## src/rtl/mips_tb_pkg.sv

```systemverilog
// Shared definitions for the MIPS run controller: FSM state encoding and termination status codes.
package mips_tb_pkg;

  typedef enum logic [1:0] {
    S_IDLE = 2'd0,
    S_RST  = 2'd1,
    S_RUN  = 2'd2,
    S_DONE = 2'd3
  } state_t;

  localparam logic [1:0] ST_NONE    = 2'b00;
  localparam logic [1:0] ST_HALT    = 2'b01;
  localparam logic [1:0] ST_TIMEOUT = 2'b10;
  localparam logic [1:0] ST_ABORT   = 2'b11;

endpackage

```

## src/rtl/sat_counter.sv

```systemverilog
// Up-counter with synchronous clear that sticks at all-ones instead of wrapping.
module sat_counter #(
  parameter int W = 32
) (
  input  logic         clk,
  input  logic         reset,
  input  logic         clr,
  input  logic         inc,
  output logic [W-1:0] q
);

  always_ff @(posedge clk) begin
    if (reset || clr) begin
      q <= '0;
    end else if (inc && (q != '1)) begin
      q <= q + 1'b1;
    end
  end

endmodule

```

## src/rtl/mips_run_ctrl.sv

```systemverilog
// Run controller for the pipelined MIPS core: sequences CPU reset, runs until halt, timeout
// or abort, and reports cycle/retire counts with a termination status.
//
// Handshake: start and abort are single-cycle level requests sampled on posedge clk; start is
// accepted only in IDLE or DONE, abort only in RUN, and both are silently dropped elsewhere.
module mips_run_ctrl
  import mips_tb_pkg::*;
#(
  parameter int RESET_CYCLES = 2,
  parameter int MAX_CYCLES   = 50,
  parameter int HALT_REPEAT  = 4,
  parameter int PC_W         = 32,
  parameter int CNT_W        = 32
) (
  input  logic             clk,
  input  logic             reset,
  input  logic             start,
  input  logic             abort,
  input  logic [PC_W-1:0]  pc,
  input  logic             retire,
  output logic             cpu_reset,
  output logic             cpu_en,
  output logic             running,
  output logic             done,
  output logic [1:0]       status,
  output logic [CNT_W-1:0] cycle_cnt,
  output logic [CNT_W-1:0] retire_cnt
);

  localparam int RW = (RESET_CYCLES > 1) ? $clog2(RESET_CYCLES) : 1;
  localparam int HW = (HALT_REPEAT > 1) ? $clog2(HALT_REPEAT) : 1;

  state_t            state;
  logic [RW-1:0]     rst_cnt;
  logic [PC_W-1:0]   pc_q;
  logic              pc_vld;
  logic [HW-1:0]     same_cnt;

  logic              in_run;
  logic              cnt_clr;
  logic              pc_same;
  logic              halt_hit;
  logic              tmo_hit;
  logic              term;
  logic [1:0]        term_code;
  logic [CNT_W-1:0]  cycle_next;

  assign in_run  = (state == S_RUN);
  assign cnt_clr = start && ((state == S_IDLE) || (state == S_DONE));

  assign pc_same  = pc_vld && (pc == pc_q);
  assign halt_hit = pc_same && (same_cnt == HW'(HALT_REPEAT - 1));

  // Timeout looks at the value cycle_cnt takes on this edge so the terminating cycle is counted.
  assign cycle_next = (cycle_cnt == '1) ? cycle_cnt : cycle_cnt + 1'b1;
  assign tmo_hit    = (cycle_next == CNT_W'(MAX_CYCLES));

  assign term      = abort || halt_hit || tmo_hit;
  assign term_code = abort    ? ST_ABORT :
                     halt_hit ? ST_HALT  :
                     tmo_hit  ? ST_TIMEOUT : ST_NONE;

  sat_counter #(.W(CNT_W)) u_cycle_cnt (
    .clk   (clk),
    .reset (reset),
    .clr   (cnt_clr),
    .inc   (in_run),
    .q     (cycle_cnt)
  );

  sat_counter #(.W(CNT_W)) u_retire_cnt (
    .clk   (clk),
    .reset (reset),
    .clr   (cnt_clr),
    .inc   (in_run && retire),
    .q     (retire_cnt)
  );

  always_ff @(posedge clk) begin
    if (reset) begin
      state     <= S_IDLE;
      cpu_reset <= 1'b1;
      cpu_en    <= 1'b1;
      running   <= 1'b0;
      done      <= 1'b0;
      status    <= ST_NONE;
      rst_cnt   <= '0;
      pc_q      <= '0;
      pc_vld    <= 1'b0;
      same_cnt  <= '0;
    end else begin
      case (state)
        S_IDLE, S_DONE: begin
          if (start) begin
            state     <= S_RST;
            cpu_reset <= 1'b1;
            cpu_en    <= 1'b1;
            running   <= 1'b0;
            done      <= 1'b0;
            status    <= ST_NONE;
            rst_cnt   <= RW'(RESET_CYCLES - 1);
            pc_vld    <= 1'b0;
            same_cnt  <= '0;
          end
        end
        S_RST: begin
          if (rst_cnt == '0) begin
            state     <= S_RUN;
            cpu_reset <= 1'b0;
            cpu_en    <= 1'b1;
            running   <= 1'b1;
          end else begin
            rst_cnt <= rst_cnt - 1'b1;
          end
        end
        S_RUN: begin
          pc_q   <= pc;
          pc_vld <= 1'b1;
          if (pc_same && !halt_hit) begin
            same_cnt <= same_cnt + 1'b1;
          end else begin
            same_cnt <= '0;
          end
          if (term) begin
            state   <= S_DONE;
            running <= 1'b0;
            done    <= 1'b1;
            cpu_en  <= 1'b0;
            status  <= term_code;
          end
        end
        default: begin
          state <= S_IDLE;
        end
      endcase
    end
  end

endmodule
```

## config.mk

```make
export PLATFORM = ihp-sg13g2
export DESIGN_NAME = mips_run_ctrl
export DESIGN_NICKNAME = d
export VERILOG_FILES = /design/src/rtl/mips_tb_pkg.sv /design/src/rtl/sat_counter.sv /design/src/rtl/mips_run_ctrl.sv
export SDC_FILE = /design/constraint.sdc
export NUM_CORES = 1
export LEC_CHECK = 0
export BUFFER_PORTS_ARGS = -buffer_cell sg13g2_buf_4
export CAP_MARGIN = 20
export CELL_PAD_IN_SITES_DETAIL_PLACEMENT = 1
export CELL_PAD_IN_SITES_GLOBAL_PLACEMENT = 1
export CORE_UTILIZATION = 45
export DETAILED_ROUTE_END_ITERATION = 8
export GPL_TIMING_DRIVEN = 0
export HOLD_SLACK_MARGIN = 0.15
export PLACE_DENSITY = 0.84
export SKIP_LAST_GASP = 1
export SLEW_MARGIN = 10
export SYNTH_ARGS = -nofsm -noshare
export SYNTH_HDL_FRONTEND = slang
export SYNTH_SLANG_ARGS = --single-unit
```

## constraint.sdc

```tcl
create_clock -name clk -period 1.6 [get_ports clk]
set_input_delay 0.16 -clock clk [delete_from_list [all_inputs] [get_ports clk]]
set_output_delay 0.16 -clock clk [all_outputs]
set_load 0.05 [all_outputs]
```

; ---- Yosys cells after proc, flatten, opt, wreduce, memory -nomap -nowiden
; Cells that the tools add are included.
; W data, S select, Z words.
[word_totals]
elab_cells = 75
in_bits = 37
reg_bits = 108
[classes]
reduce_logical = 21
muxes = 26
n_eq_ne = 12
n_addsub = 4
[op_table]
columns = operator, count
row1 = $add A32 B1 Y32 const B, 2
row2 = $ne A32 B32 Y1 const B, 2
row3 = $eq A32 B32 Y1, 1
row4 = $eq A32 B32 Y1 const B, 1
row5 = $eq A32 B6 Y1 const B, 1
row6 = $mux W32, 1
row7 = $mux W2, 9
row8 = $reduce_and A3 Y1, 3
row9 = $pmux W1 S2, 4
row10 = $pmux W2 S2, 2
row11 = $logic_and A1 B1 Y1, 7
row12 = $mux W1, 7
row13 = $eq A2 B2 Y1 const B, 3
row14 = $pmux W1 S3, 2
row15 = $pmux W2 S3, 1
row16 = $logic_or A1 B1 Y1, 4
row17 = $ne A2 B2 Y1 const B, 2
row18 = $reduce_and A2 Y1, 2
row19 = $reduce_bool A2 Y1, 2
row20 = $add A2 B1 Y2 const B, 1
row21 = $eq A2 B1 Y1 const B, 1
row22 = $logic_not A2 Y1, 1
row23 = $ne A2 B1 Y1 const B, 1
row24 = $reduce_or A2 Y1, 1
row25 = other kinds (2), 2

; ---- Longest topological paths before layout
; Gate-level depths: netlist of the first run.
[logic_depth]
ltp_word = 8
depth_mapped = 10
ltp_nobuf = 6

; ---- Hierarchy
; From an unflattened synthesis of the first run, not the netlist that was laid out.
[hier_totals]
cells_unflattened = 683
hier_area_um2 = 10893.6
[modules_own_cells]
columns = mod, area_per_inst_um2, seq_area_each_um2, n_inst, cells_per_inst
row1 = mips_run_ctrl, 4468.8, 2155.5, 1, 291
row2 = sat_counter (u_cycle_cnt), 3231.4, 1567.6, 1, 194
row3 = sat_counter (u_retire_cnt), 3193.3, 1567.6, 1, 198

; ---- Worst setup path before layout of the first run
; Ideal clock, no wire load.
[synth_path]
kind = register to register
start = register u_cycle_cnt.q[13]
end = register u_cycle_cnt.q[11]
t_arrival_ps = 1496
path_stages_with_launch = 11
required_ps = 1478
setup_slack_ps = -18
setup_time_ps = 122
n_path_buf = 4
path_cell_list = dfrbpq_1 > buf_8 > and4_1 > buf_8 > nand4_1 > or4_1 > buf_1 > buf_4 > and2_1 > xnor2_1 > nor2_1
[synth_between]
elab_chain_len = 2
[synth_rtl]
columns = item, line_no
row1 = "start, declared", sat_counter.sv:9  ; output logic [W-1:0] q
row2 = "start signal, assigned", sat_counter.sv:16  ; q <= q + 1'b1;
row3 = $ne A32 B32 Y1, sat_counter.sv:15  ; end else if (inc && (q != '1)) begin
row4 = $logic_and A1 B1 Y1, sat_counter.sv:15
; No other way between the ends.
; A chain may end at the register's enable or synchronous reset.

; ---- Worst setup path in the final report of the first run
[layout_path]
start = register state[0]
end = register pc_q[7]
[layout_between]
elab_chain_len = 1
[layout_rtl]
columns = item, line_no
row1 = "start, declared", mips_run_ctrl.sv:33  ; state_t state;
row2 = "start signal, assigned", mips_run_ctrl.sv:81  ; state <= S_IDLE;
row3 = "start signal, assigned", mips_run_ctrl.sv:95  ; state <= S_RST;
row4 = "start signal, assigned", mips_run_ctrl.sv:108  ; state <= S_RUN;
row5 = $eq A2 B2 Y1, mips_run_ctrl.sv:92  ; case (state)
row6 = "end signal, assigned", mips_run_ctrl.sv:117  ; pc_q <= pc;
row7 = "end, declared", mips_run_ctrl.sv:35  ; logic [PC_W-1:0] pc_q;
; No other way between the ends.

==> results of run 1 <==
synthesized netlist by cell type (2+ instances only):
cell type / number
a221oi_1: 5
or2_1: 6
nor4_1: 27
or4_1: 4
dfrbpq_1: 108
nor2b_1: 11
nor2_1: 71
o21ai_1: 11
a21o_1: 2
and2_1: 15
and3_1: 6
nor4_2: 7
nand4_1: 24
buf_2: 3
nand2_1: 89
mux2_1: 2
buf_1: 34
nand3_1: 24
and4_1: 6
a21oi_1: 52
nand2b_1: 5
inv_1: 26
xor2_1: 47
or3_1: 4
nor3_1: 20
xnor2_1: 34
buf_4: 2
buf_8: 2
state kept, by name, summed over array words and instances, names as in the netlist:
register        cells
running             1
pc_q               32
cpu_en              1
status              2
u_retire_cnt.q     32
done                1
same_cnt            2
state               2
u_cycle_cnt.q      32
cpu_reset           1
rst_cnt             1
pc_vld              1
per-layer routing:
| layer | vias up | track usage, % | share of wire (%) |
|---|---|---|---|
| Metal1 | 2804 | - | - |
| Metal2 | 2540 | 27.14 | 59 |
| Metal3 | 95 | 13.38 | 39 |
| Metal4 | 0 | 0.3884 | 2.4 |
| Metal5 | - | 0 | 0 |
per-stage QoR:
stage / util, % / setup TNS (ns) / power [mW]
finish: 63.95 / 0 / 6.604
floorplan: - / 0 / 4.052
global placement: 55.72 / -0.01486 / 4.201
CTS: 62.85 / -0.03279 / 6.606
global route: 63.95 / -0.1977 / 6.789
detailed placement: 56.63 / -12.48 / 4.249
report_power, final:
group	switching (mW)	internal [mW]
registers	0.0316	3.74
logic	0.304	0.228
clock network	0.790	1.51
total	1.13	5.48
critical path, cell delays in order, from the launching register on:
cell,delay (ns)
dfrbpq_1,0.17
buf_1,0.08
nand2b_1,0.07
buf_1,0.12
buf_2,0.18
buf_1,0.14
buf_4,0.15
buf_1,0.13
buf_2,0.16
nand2_1,0.11
a21oi_1,0.10
area by class of cell:
| cell class | count | area (um^2) | share of cell area, % |
|---|---|---|---|
| flip-flops and latches | 108 | 5305 | 35.94 |
| clock inverters | 4 | 21.77 | 0.1475 |
| tie cells | 108 | 783.8 | 5.310 |
| multi-input cells | 474 | 4912 | 33.28 |
| inverters | 26 | 141.5 | 0.9588 |
| plain buffers | 39 | 350.2 | 2.372 |
| repair buffers | 184 | 2497 | 16.91 |
| clock buffers | 17 | 749.3 | 5.077 |
kinds of logic after synthesis:
group / share of synthesized area, %
buffers and inverters: 4.652
xor gates and xnor gates: 11.12
muxes: 0.3433
other: 0.06866
and+or+nand+nor: 27.33
AOI/OAI and AO/OA: 6.436
DFF: 50.05
cells in the final DEF, fill, tap and decap left out, drive strengths merged, types with 11 or more instances in the layout:
cell and n:
nand3 24, nand2 89, a21oi 52, nor4 34, nor3 20, inv 30, dfrbpq 108, tiehi 108
nand4 24, xnor2 34, nor2b 11, nor2 71, and2 15, o21ai 11, buf 206, xor2 47
dlygate4sd3 34
worst paths after layout:
| kind | from | end | cells after the start |
|---|---|---|---|
| setup / recovery | state[0]$_SDFFE_PP0P_ | pc_q[7]$_SDFFE_PP0P_ | 10 |
| hold / removal | reset | u_retire_cnt.q[28]$_SDFFE_PP0P_ | 3 |
| hold reg to reg | done$_SDFFE_PP0P_ | done$_SDFFE_PP0P_ | 2 |
| setup reg to reg | state[0]$_SDFFE_PP0P_ | pc_q[7]$_SDFFE_PP0P_ | 10 |
repair_timing:
action                                  4_1_cts  5_1_grt
pin swaps                                     0       13
hold endpoints to repair                     35        0
setup buffers                                 5       12
endpoints found under the setup margin       82       94
resized for setup                            25       34
hold buffers                                 34        0
==> qor.txt, run 1 <==
Root Driver = buf_8
DIE AREA = 0.03544 mm^2
Hold Vio Cnt, Final = 0
Die W = 188.3 um
worst relative slew slack = 86.81%
clk_skew = 0.003950 ns
Top FF cell, synth = dfrbpq_1
row count = 40
RSZ-0062 raised after global routing = true
Seq/Total Area, Yosys = 50.05%
Netlist cell types = 31
R2R Setup Slk = 0.07 ns
Power Dens Cells = 447.4 mW/mm^2
top-area cell type share of the netlist area = 50.05%
Routed Metal3 length = 10040 um
crit-path max FO = 8
max-fanout violation count = 1
#FFs+latches synth = 108
final instance area = 0.01476 mm^2
max frequency = 0.6545 GHz
Max VDD drop = 12050 uV
Area Overhead vs Synth = 39.63%
Max clock buf depth = 2
DR WL Metal4 = 631 um
fillers = 1489
cell count after placement = 890
Startpoint Class = flip-flop
Final HPWL DP = 18860 um
first-iteration detailed-routing DRC count = 354
routed len/inst = 27.06 um
mapped cell area = 0.01057 mm^2
endpoints failing setup = 0
IO Pins = 107
DRT Pass-1 Iters = 4
failing checks = fanout limit
post-synth top area cell = dfrbpq_1
Slew Limit Fails = 0
CORE AREA = 0.02308 mm^2
total grt overflow = 0
Period minus WS final = 1.528 ns
Setup CP Type = flip-flop to flip-flop
IO buf count = 104
number of clock sinks = 108
via count = 5439
initial core utilization = 45.80%
# Max-Cap Violations = 0
layout cell share with drive strength beyond 1 = 19.69%
nets@finish = 995
first-pass GRT wire length = 40190 um
status = complete, but fails checks
Die Y = 188.3 um
final critical-path share of the clock period = 95.49%
largest net degree at the start of global routing = 17
wl on Metal2 = 15310 um
number of synthesis warnings = 1
n_taps = 0
final wirelength = 25980 um
via/cell ratio = 5.666
worst min path class = primary input to flip-flop
Avg Inst Size Synth = 16.26 um^2
number of buffers created by CTS = 17
CP Capture Type = flip-flop
Antenna Cells = 0
final setup margin = 0.07210 ns
CP required = 1.77 ns
Pleak = 518.1 nW
maximum level of the CTS H-tree = 4
main area contributors after synthesis = dfrbpq_1 (50%), xor2_1 (6.5%), nand2_1 (6.1%)
GRT Overall Usage = 9.810%
CTS tree = built
Hold Worst Slack = 0.1772 ns
clock-pin slew on the worst setup and hold paths = 0.03 ns
vias in the first global route = 5740
Detail Route Antenna Nets = 0
CP arrival = 1.70 ns
initial antenna violation count = 0
Skew-Pair Late Insertion Delay = 0.30 ns
GP Congestion = 0.5264
dpl cell area = 0.01307 mm^2
DRC = 0
Placement Setup Slack = -0.2590 ns
synthesized instance count = 650
Tightest Pin Transition = 0.3306 ns
Final Non-Filler Cells = 960
Power figures use the tool's default switching activity.
==> run 2: changes to the inputs <==
--- a/config.mk
+++ b/config.mk
@@ -9,11 +9,11 @@
 export CAP_MARGIN = 20
 export CELL_PAD_IN_SITES_DETAIL_PLACEMENT = 1
 export CELL_PAD_IN_SITES_GLOBAL_PLACEMENT = 1
-export CORE_UTILIZATION = 45
+export CORE_UTILIZATION = 49
 export DETAILED_ROUTE_END_ITERATION = 8
 export GPL_TIMING_DRIVEN = 0
 export HOLD_SLACK_MARGIN = 0.15
-export PLACE_DENSITY = 0.84
+export PLACE_DENSITY = 0.9
 export SKIP_LAST_GASP = 1
 export SLEW_MARGIN = 10
 export SYNTH_ARGS = -nofsm -noshare
==> constraint.sdc (replaced) <==
create_clock -name clk -period 1.8 [get_ports clk]
set_input_delay 0.18 -clock clk [delete_from_list [all_inputs] [get_ports clk]]
set_output_delay 0.18 -clock clk [all_outputs]
set_load 0.05 [all_outputs]
==> qor.txt, run 2 (same netlist as run 1, synthesis figures left out) <==
status = complete, but fails checks (unchanged)
failing checks = fanout limit (unchanged)
CTS tree = built (unchanged)
crit-path cells = buf_8 > and4_1 > buf_8 > nand4_1 > or4_1 > buf_1 > buf_4 > buf_2 > nand4_1 > xor2_1 > nor2_1 (was buf_1 > nand2b_1 > buf_1 > buf_2 > buf_1 > buf_4 > buf_1 > buf_2 > nand2_1 > a21oi_1)
first-pass GRT wire length = 42340 um (was 40190 um)
max frequency = 0.5814 GHz (was 0.6545 GHz)
Max clock buf depth = 2 (unchanged)
CP arrival = 1.89 ns (was 1.70 ns)
via/cell ratio = 5.867 (was 5.666)
Reg2Reg Depth = 11 (was 10)
Final HPWL DP = 18610 um (was 18860 um)
final critical-path share of the clock period = 95.56% (was 95.49%)
crit-path max FO = 8 (unchanged)
IO Pins = 107 (unchanged)
n_taps = 0 (unchanged)
Hold Vio Cnt, Final = 0 (unchanged)
initial core utilization = 50.27% (was 45.80%)
vias in the first global route = 5781 (was 5740)
DRC = 0 (unchanged)
FF-to-FF Start = u_cycle_cnt.q[13]$_SDFFE_PP0P_ (was state[0]$_SDFFE_PP0P_)
maximum level of the CTS H-tree = 4 (unchanged)
routed len/inst = 28.53 um (was 27.06 um)
Largest regs = pc_q (32), u_cycle_cnt.q (32), u_retire_cnt.q (32) (unchanged)
clock-pin slew on the worst setup and hold paths = 0.03 ns (about the same)
CP Capture Type = flip-flop (unchanged)
total grt overflow = 0 (unchanged)
Tightest Pin Transition = 0.3343 ns (was 0.3306 ns)
Slew Limit Fails = 0 (unchanged)
leading cell type in the layout, fill and taps excluded = tiehi (was buf_4)
GRT Overall Usage = 11.25% (was 9.810%)
Detail Route Antenna Nets = 0 (unchanged)
Power, Total = 5.879 mW (was 6.604 mW)
P_int = 4.854 mW (was 5.478 mW)
Skew-Pair Late Insertion Delay = 0.30 ns (about the same)
initial antenna violation count = 0 (unchanged)
Period minus WS final = 1.720 ns (was 1.528 ns)
Startpoint Class = flip-flop (unchanged)
worst min path class = primary input to flip-flop (unchanged)
slowest CP cell = or4_1 (was buf_2)
Setup CP Type = flip-flop to flip-flop (unchanged)
DIE AREA = 0.03308 mm^2 (was 0.03544 mm^2)
combinational share of power = 7.9% (was 8.1%)
worst relative slew slack = 86.67% (was 86.81%)
first-iteration detailed-routing DRC count = 284 (was 354)
layout cell share with drive strength beyond 1 = 16.12% (was 19.69%)
number of clock sinks = 108 (unchanged)
via count = 5568 (was 5439)
reg2reg end = u_cycle_cnt.q[9]$_SDFFE_PP0P_ (was pc_q[7]$_SDFFE_PP0P_)
R2R Setup Slk = 0.08 ns (was 0.07 ns)
largest net degree at the start of global routing = 17 (unchanged)
max-fanout violation count = 1 (unchanged)
CORE AREA = 0.02103 mm^2 (was 0.02308 mm^2)
Antenna Cells = 0 (unchanged)
most frequent cells in the layout = tiehi (108), buf_4 (107), dfrbpq_1 (104), nand2_1 (89), nor2_1 (71) (was buf_4 (116), tiehi (108), dfrbpq_1 (100), nand2_1 (89), nor2_1 (71))
final wirelength = 27080 um (was 25980 um)
Pleak = 400.8 nW (was 518.1 nW)
row count = 38 (was 40)
worst stage delay on the critical path = 0.22 ns (was 0.18 ns)
GP Congestion = 0.4981 (was 0.5264)
Die Y = 181.9 um (was 188.3 um)
Util after Layout = 68.77% (was 63.95%)
nets@finish = 984 (was 995)
# Max-Cap Violations = 0 (unchanged)
clk_skew = 0.004973 ns (was 0.003950 ns)
IO buf count = 104 (unchanged)
DRT Pass-1 Iters = 5 (was 4)
clock share of power = 34.9% (was 34.8%)
Max VDD drop = 8646 uV (was 12050 uV)
Power Dens Cells = 406.5 mW/mm^2 (was 447.4 mW/mm^2)
origin of the worst setup path = u_cycle_cnt.q[13]$_SDFFE_PP0P_ (was state[0]$_SDFFE_PP0P_)
CP required = 1.97 ns (was 1.77 ns)
NetSw = 1.024 mW (was 1.126 mW)
Root Driver = buf_8 (unchanged)
setup TNS = 0 ns (unchanged)
number of buffers created by CTS = 17 (unchanged)
sequential power share = 57.1% (was 57.2%)
Die W = 181.9 um (was 188.3 um)
end point of the critical path = u_cycle_cnt.q[9]$_SDFFE_PP0P_ (was pc_q[7]$_SDFFE_PP0P_)
Net Sw Frac = 17.43% (was 17.05%)
Area Overhead vs Synth = 36.80% (was 39.63%)
endpoints failing setup = 0 (unchanged)
run 2: what timing repair did:
action	in CTS	in global routing
hold buffers	33	0
endpoints found under the hold margin	34	0
setup buffers	0	5
pin swaps	0	1
setup endpoints to repair	1	69
resized for setup	1	16
run 2: layout make-up:
| type | count | area, um^2 |
|---|---|---|
| Buffer | 41 | 359.3 |
| Clock buffer | 17 | 749.3 |
| Clock inverter | 4 | 21.77 |
| Fill cell | 1345 | 6568 |
| Inverter | 26 | 141.5 |
| Multi-Input combinational cell | 474 | 4792 |
| Sequential cell | 108 | 5298 |
| Tie cell | 108 | 783.8 |
| Timing Repair Buffer | 171 | 2315 |
run 2: through the flow:
step           setup WS (ns)  hold slack, ns  area [um^2]  cells
2_1_floorplan         0.1821          0.2738        11350    757
3_3_place_gp          0.2106          0.2943        12860    861
3_5_place_dp        -0.01023          0.2970        13070    890
4_1_cts             0.007341          0.1559        14380    944
5_1_grt             -0.02658          0.1858        14460    949
6_report             0.07992          0.1727        14460    949
run 2: per-layer routing:
layer,wire length [um],up-vias,track usage [%]
Metal2,15740,2639,32.12
Metal4,994,0,0.2989
Metal3,10340,143,14.69
Metal5,0,-,0
Metal1,-,2786,-
run 2: worst min path at each step:
stage	startpoint	endpoint	slack, ns	depth (start not counted)
floorplan	pc_vld$_SDFFE_PP0P_	pc_vld$_SDFFE_PP0P_	0.27	2
CTS	start	rst_cnt$_SDFFE_PP0P_	0.16	3
finish	start	rst_cnt$_SDFFE_PP0P_	0.17	3
global route	start	rst_cnt$_SDFFE_PP0P_	0.19	3
global placement	pc_vld$_SDFFE_PP0P_	pc_vld$_SDFFE_PP0P_	0.29	2
detailed placement	pc_vld$_SDFFE_PP0P_	pc_vld$_SDFFE_PP0P_	0.30	2
run 2: power by group through the flow:
stage | clock network, mW | logic [mW] | registers, mW
6_report | 2.05 | 0.466 | 3.36
3_3_place_gp | 0 | 0.347 | 3.38
5_1_grt | 2.16 | 0.514 | 3.36
3_5_place_dp | 0 | 0.386 | 3.39
2_1_floorplan | 0 | 0.205 | 3.40
4_1_cts | 2.07 | 0.437 | 3.36
run 2: worst max-delay path: cells and delay by family, from the launching register on:
family                    cells  cell delay, ns
xor gates and xnor gates      1            0.15
DFF                           1            0.20
and+or+nand+nor               5            0.70
buffers and inverters         5            0.52
==> run 3: changes to the inputs <==
--- a/config.mk
+++ b/config.mk
@@ -18,4 +18,5 @@
 export SLEW_MARGIN = 10
 export SYNTH_ARGS = -nofsm -noshare
 export SYNTH_HDL_FRONTEND = slang
+export SYNTH_HIERARCHICAL = 1
 export SYNTH_SLANG_ARGS = --single-unit
==> qor.txt, run 3 <==
Power, Total = 5.909 mW (was 5.879 mW)
Power Dens Cells = 394.6 mW/mm^2 (was 406.5 mW/mm^2)
number of clock sinks = 108 (unchanged)
Avg Inst Size Synth = 15.95 um^2 (was 16.26 um^2)
routed len/inst = 31.64 um (was 28.53 um)
Top FF cell, synth = dfrbpq_1 (unchanged)
Antenna Cells = 0 (unchanged)
cell repeated most along the worst path = nor4_2
reg2reg end = u_retire_cnt/q[23]$_SDFFE_PP0P_ (was u_cycle_cnt.q[9]$_SDFFE_PP0P_)
initial core utilization = 49.66% (was 50.27%)
Root Driver = buf_8 (unchanged)
NetSw = 1.053 mW (was 1.024 mW)
Stages on worst setup path = 9 (was 11)
total grt overflow = 0 (unchanged)
number of synthesis warnings = 5 (was 1)
Pleak = 421.6 nW (was 400.8 nW)
maximum level of the CTS H-tree = 4 (unchanged)
endpoints failing setup = 0 (unchanged)
crit-path max FO = 4 (was 8)
mapped cell area = 0.01089 mm^2 (was 0.01057 mm^2)
CP required = 1.98 ns (was 1.97 ns)
max frequency = 0.5702 GHz (was 0.5814 GHz)
IO buf count = 106 (was 104)
failing checks = fanout limit (unchanged)
final critical-path share of the clock period = 97.43% (was 95.56%)
Tightest Pin Transition = 0.4052 ns (was 0.3343 ns)
Max clock buf depth = 2 (unchanged)
cell with the most instances after synthesis = dfrbpq_1 (unchanged)
main area contributors after synthesis = dfrbpq_1 (49%), nand2_1 (6.3%), a21oi_1 (6.1%) (was dfrbpq_1 (50%), xor2_1 (6.5%), nand2_1 (6.1%))
DRC = 0 (unchanged)
largest net degree at the start of global routing = 17 (unchanged)
Slew Limit Fails = 0 (unchanged)
Seq/Total Area, Yosys = 48.57% (was 50.05%)
GP Congestion = 0.5172 (was 0.4981)
simple-gate share of the synthesized area = 29.55% (was 27.33%)
clock-pin slew on the worst setup and hold paths = 0.03 ns (about the same)
final wirelength = 31260 um (was 27080 um)
via count = 6375 (was 5568)
FF-to-FF Start = state[0]$_SDFFE_PP0P_ (was u_cycle_cnt.q[13]$_SDFFE_PP0P_)
setup TNS = 0 ns (unchanged)
CP delay by family, top = simple AND/OR/NAND/NOR gates (unchanged)
worst relative slew slack = 83.84% (was 86.67%)
# Max-Cap Violations = 0 (unchanged)
Post-synth top cells = dfrbpq_1 (108), nand2_1 (94), a21oi_1 (73) (was dfrbpq_1 (108), nand2_1 (89), nor2_1 (71))
wl on Metal2 = 17690 um (was 15740 um)
Area Overhead vs Synth = 37.46% (was 36.80%)
GRT Overall Usage = 12.30% (was 11.25%)
nets@finish = 1023 (was 984)
final instance area = 0.01497 mm^2 (was 0.01446 mm^2)
leading cell type in the layout, fill and taps excluded = buf_4 (was tiehi)
IO Pins = 107 (unchanged)
DIE AREA = 0.03389 mm^2 (was 0.03308 mm^2)
DR WL Metal4 = 1636 um (was 994 um)
worst stage delay on the critical path = 0.37 ns (was 0.22 ns)
CP arrival = 1.94 ns (was 1.89 ns)
combinational share of power = 7.9% (about the same)
number of buffers created by CTS = 17 (unchanged)
layout cell share with drive strength beyond 1 = 16.80% (was 16.12%)
DRT Pass-1 Iters = 5 (unchanged)
Net Sw Frac = 17.82% (was 17.43%)
Final HPWL DP = 20930 um (was 18610 um)
clk_skew = 0.006112 ns (was 0.004973 ns)
Routed Metal3 length = 11870 um (was 10340 um)
row count = 39 (was 38)
#FFs+latches synth = 108 (unchanged)
area share of xor/xnor cells in the synthesized design = 6.263% (was 11.12%)
sequential power share = 56.9% (was 57.1%)
Largest regs = pc_q (32), u_cycle_cnt/q (32), u_retire_cnt/q (32) (was pc_q (32), u_cycle_cnt.q (32), u_retire_cnt.q (32))
max-fanout violation count = 1 (unchanged)
P_int = 4.855 mW (was 4.854 mW)
Skew-Pair Late Insertion Delay = 0.30 ns (about the same)
clock share of power = 35.2% (was 34.9%)
worst min path class = primary input to flip-flop (unchanged)
first-pass GRT wire length = 47440 um (was 42340 um)
Final Non-Filler Cells = 988 (was 949)
compound-cell area share of the yosys netlist = 11.26% (was 6.436%)
CTS tree = built (unchanged)
largest family of logic cells by synthesized area = simple AND/OR/NAND/NOR gates (unchanged)
CP Capture Type = flip-flop (unchanged)
most frequent cells in the layout = buf_4 (111), tiehi (108), dfrbpq_1 (106), nand2_1 (94), a21oi_1 (71) (was tiehi (108), buf_4 (107), dfrbpq_1 (104), nand2_1 (89), nor2_1 (71))
Period minus WS final = 1.754 ns (was 1.720 ns)
Worst Path Buf+Inv = 3 (was 5)
Die Y = 184.1 um (was 181.9 um)
status = complete, but fails checks (unchanged)
Reg2Reg Depth = 12 (was 11)
vias in the first global route = 6359 (was 5781)
initial antenna violation count = 0 (unchanged)
end point of the critical path = running$_SDFFE_PP0P_ (was u_cycle_cnt.q[9]$_SDFFE_PP0P_)
top-area cell type share of the netlist area = 48.57% (was 50.05%)
crit-path cells = dlygate4sd3_1 > buf_4 > xor2_1 > nor4_1 > nand4_1 > nor4_2 > buf_2 > nor4_2 > a21o_1 (was buf_8 > and4_1 > buf_8 > nand4_1 > or4_1 > buf_1 > buf_4 > buf_2 > nand4_1 > xor2_1 > nor2_1)
Setup CP Type = primary input to flip-flop (was flip-flop to flip-flop)
R2R Setup Slk = 0.08 ns (about the same)
multiplexer share of the synthesized area = 0.4997% (was 0.3433%)
via/cell ratio = 6.452 (was 5.867)
post-synth top area cell = dfrbpq_1 (unchanged)
Detail Route Antenna Nets = 0 (unchanged)
slowest CP cell = dlygate4sd3_1 (was or4_1)
Startpoint Class = primary input (was flip-flop)
cell count after placement = 922 (was 890)
Hold Vio Cnt, Final = 0 (unchanged)
n_taps = 0 (unchanged)
Netlist cell types = 36 (was 31)
Die W = 184.1 um (was 181.9 um)
CORE AREA = 0.02194 mm^2 (was 0.02103 mm^2)
first-iteration detailed-routing DRC count = 509 (was 284)
Max VDD drop = 7428 uV (was 8646 uV)
origin of the worst setup path = pc[1] (was u_cycle_cnt.q[13]$_SDFFE_PP0P_)
dpl cell area = 0.01340 mm^2 (was 0.01307 mm^2)
synthesized instance count = 683 (was 650)
## run 3: how the worst min path moves through the flow
stage | to | cells after the start | slack [ns] | start
final | u_cycle_cnt/q[16]$_SDFFE_PP0P_ | 4 | 0.17 | reset
after detailed placement | pc_q[22]$_SDFFE_PP0P_ | 2 | 0.30 | pc_q[22]$_SDFFE_PP0P_
after CTS | u_cycle_cnt/q[14]$_SDFFE_PP0P_ | 4 | 0.17 | reset
after floorplan | pc_q[13]$_SDFFE_PP0P_ | 2 | 0.29 | pc_q[13]$_SDFFE_PP0P_
after global routing | u_cycle_cnt/q[30]$_SDFFE_PP0P_ | 3 | 0.20 | reset
after global placement | status[0]$_SDFFE_PP0P_ | 2 | 0.29 | status[0]$_SDFFE_PP0P_
## run 3: cell type report
cell class | instances | area, um^2
clock inverters | 4 | 21.77
clock buffers | 17 | 749.3
inverters | 23 | 130.6
plain buffers | 28 | 272.2
repair buffers | 181 | 2464
fillers | 1414 | 6962
multi-input cells | 519 | 5258
flip-flops and latches | 108 | 5294
tie cells | 108 | 783.8
## run 3: kinds of logic after synthesis
group,count (synthesis)
xor gates and xnor gates,47
AOI/OAI and AO/OA,131
DFF,108
buffers and inverters,53
muxes,3
and+or+nand+nor,338
other,3
## run 3: worst reg2reg max path, stage delays in order (launching register included)
cell	delay, ns
dfrbpq_2	0.19
nand2b_2	0.13
inv_4	0.05
buf_16	0.08
and2_2	0.11
nand4_1	0.13
buf_4	0.11
or2_1	0.14
buf_8	0.10
or4_1	0.21
buf_8	0.10
or3_1	0.17
a21oi_2	0.07
## run 3: power groups by stage
stage | clock network [mW] | registers, mW | logic, mW
floorplan | 0 | 3.39 | 0.190
detailed placement | 0 | 3.39 | 0.362
CTS | 2.07 | 3.36 | 0.422
global route | 2.19 | 3.36 | 0.502
global placement | 0 | 3.38 | 0.329
finish | 2.08 | 3.36 | 0.466
## run 3: stage by stage
stage	setup slack (ns)	hold slack, ns	utilization [%]
finish	0.04630	0.1748	68.26
global route	-0.005092	0.1982	68.26
CTS	0.02743	0.1663	67.54
detailed placement	-0.5990	0.3026	61.08
global placement	-0.3105	0.2915	60.15
floorplan	0.004959	0.2857	-
## run 3: routing by layer
| metal | track usage (%) | up-vias | part of all wire [%] |
|---|---|---|---|
| Metal4 | 0.4503 | 4 | 5.2 |
| Metal3 | 16.42 | 267 | 38 |
| Metal2 | 34.40 | 3098 | 57 |
| Metal1 | - | 3006 | - |
| Metal5 | 0 | - | 0.18 |
## run 3: repair_timing
item / 4_1_cts / 5_1_grt
pin swaps: 2 / 6
hold buffers: 34 / 0
resized for setup: 13 / 13
endpoints found under the hold margin: 38 / 0
setup endpoints to repair: 54 / 37
setup buffers: 5 / 8
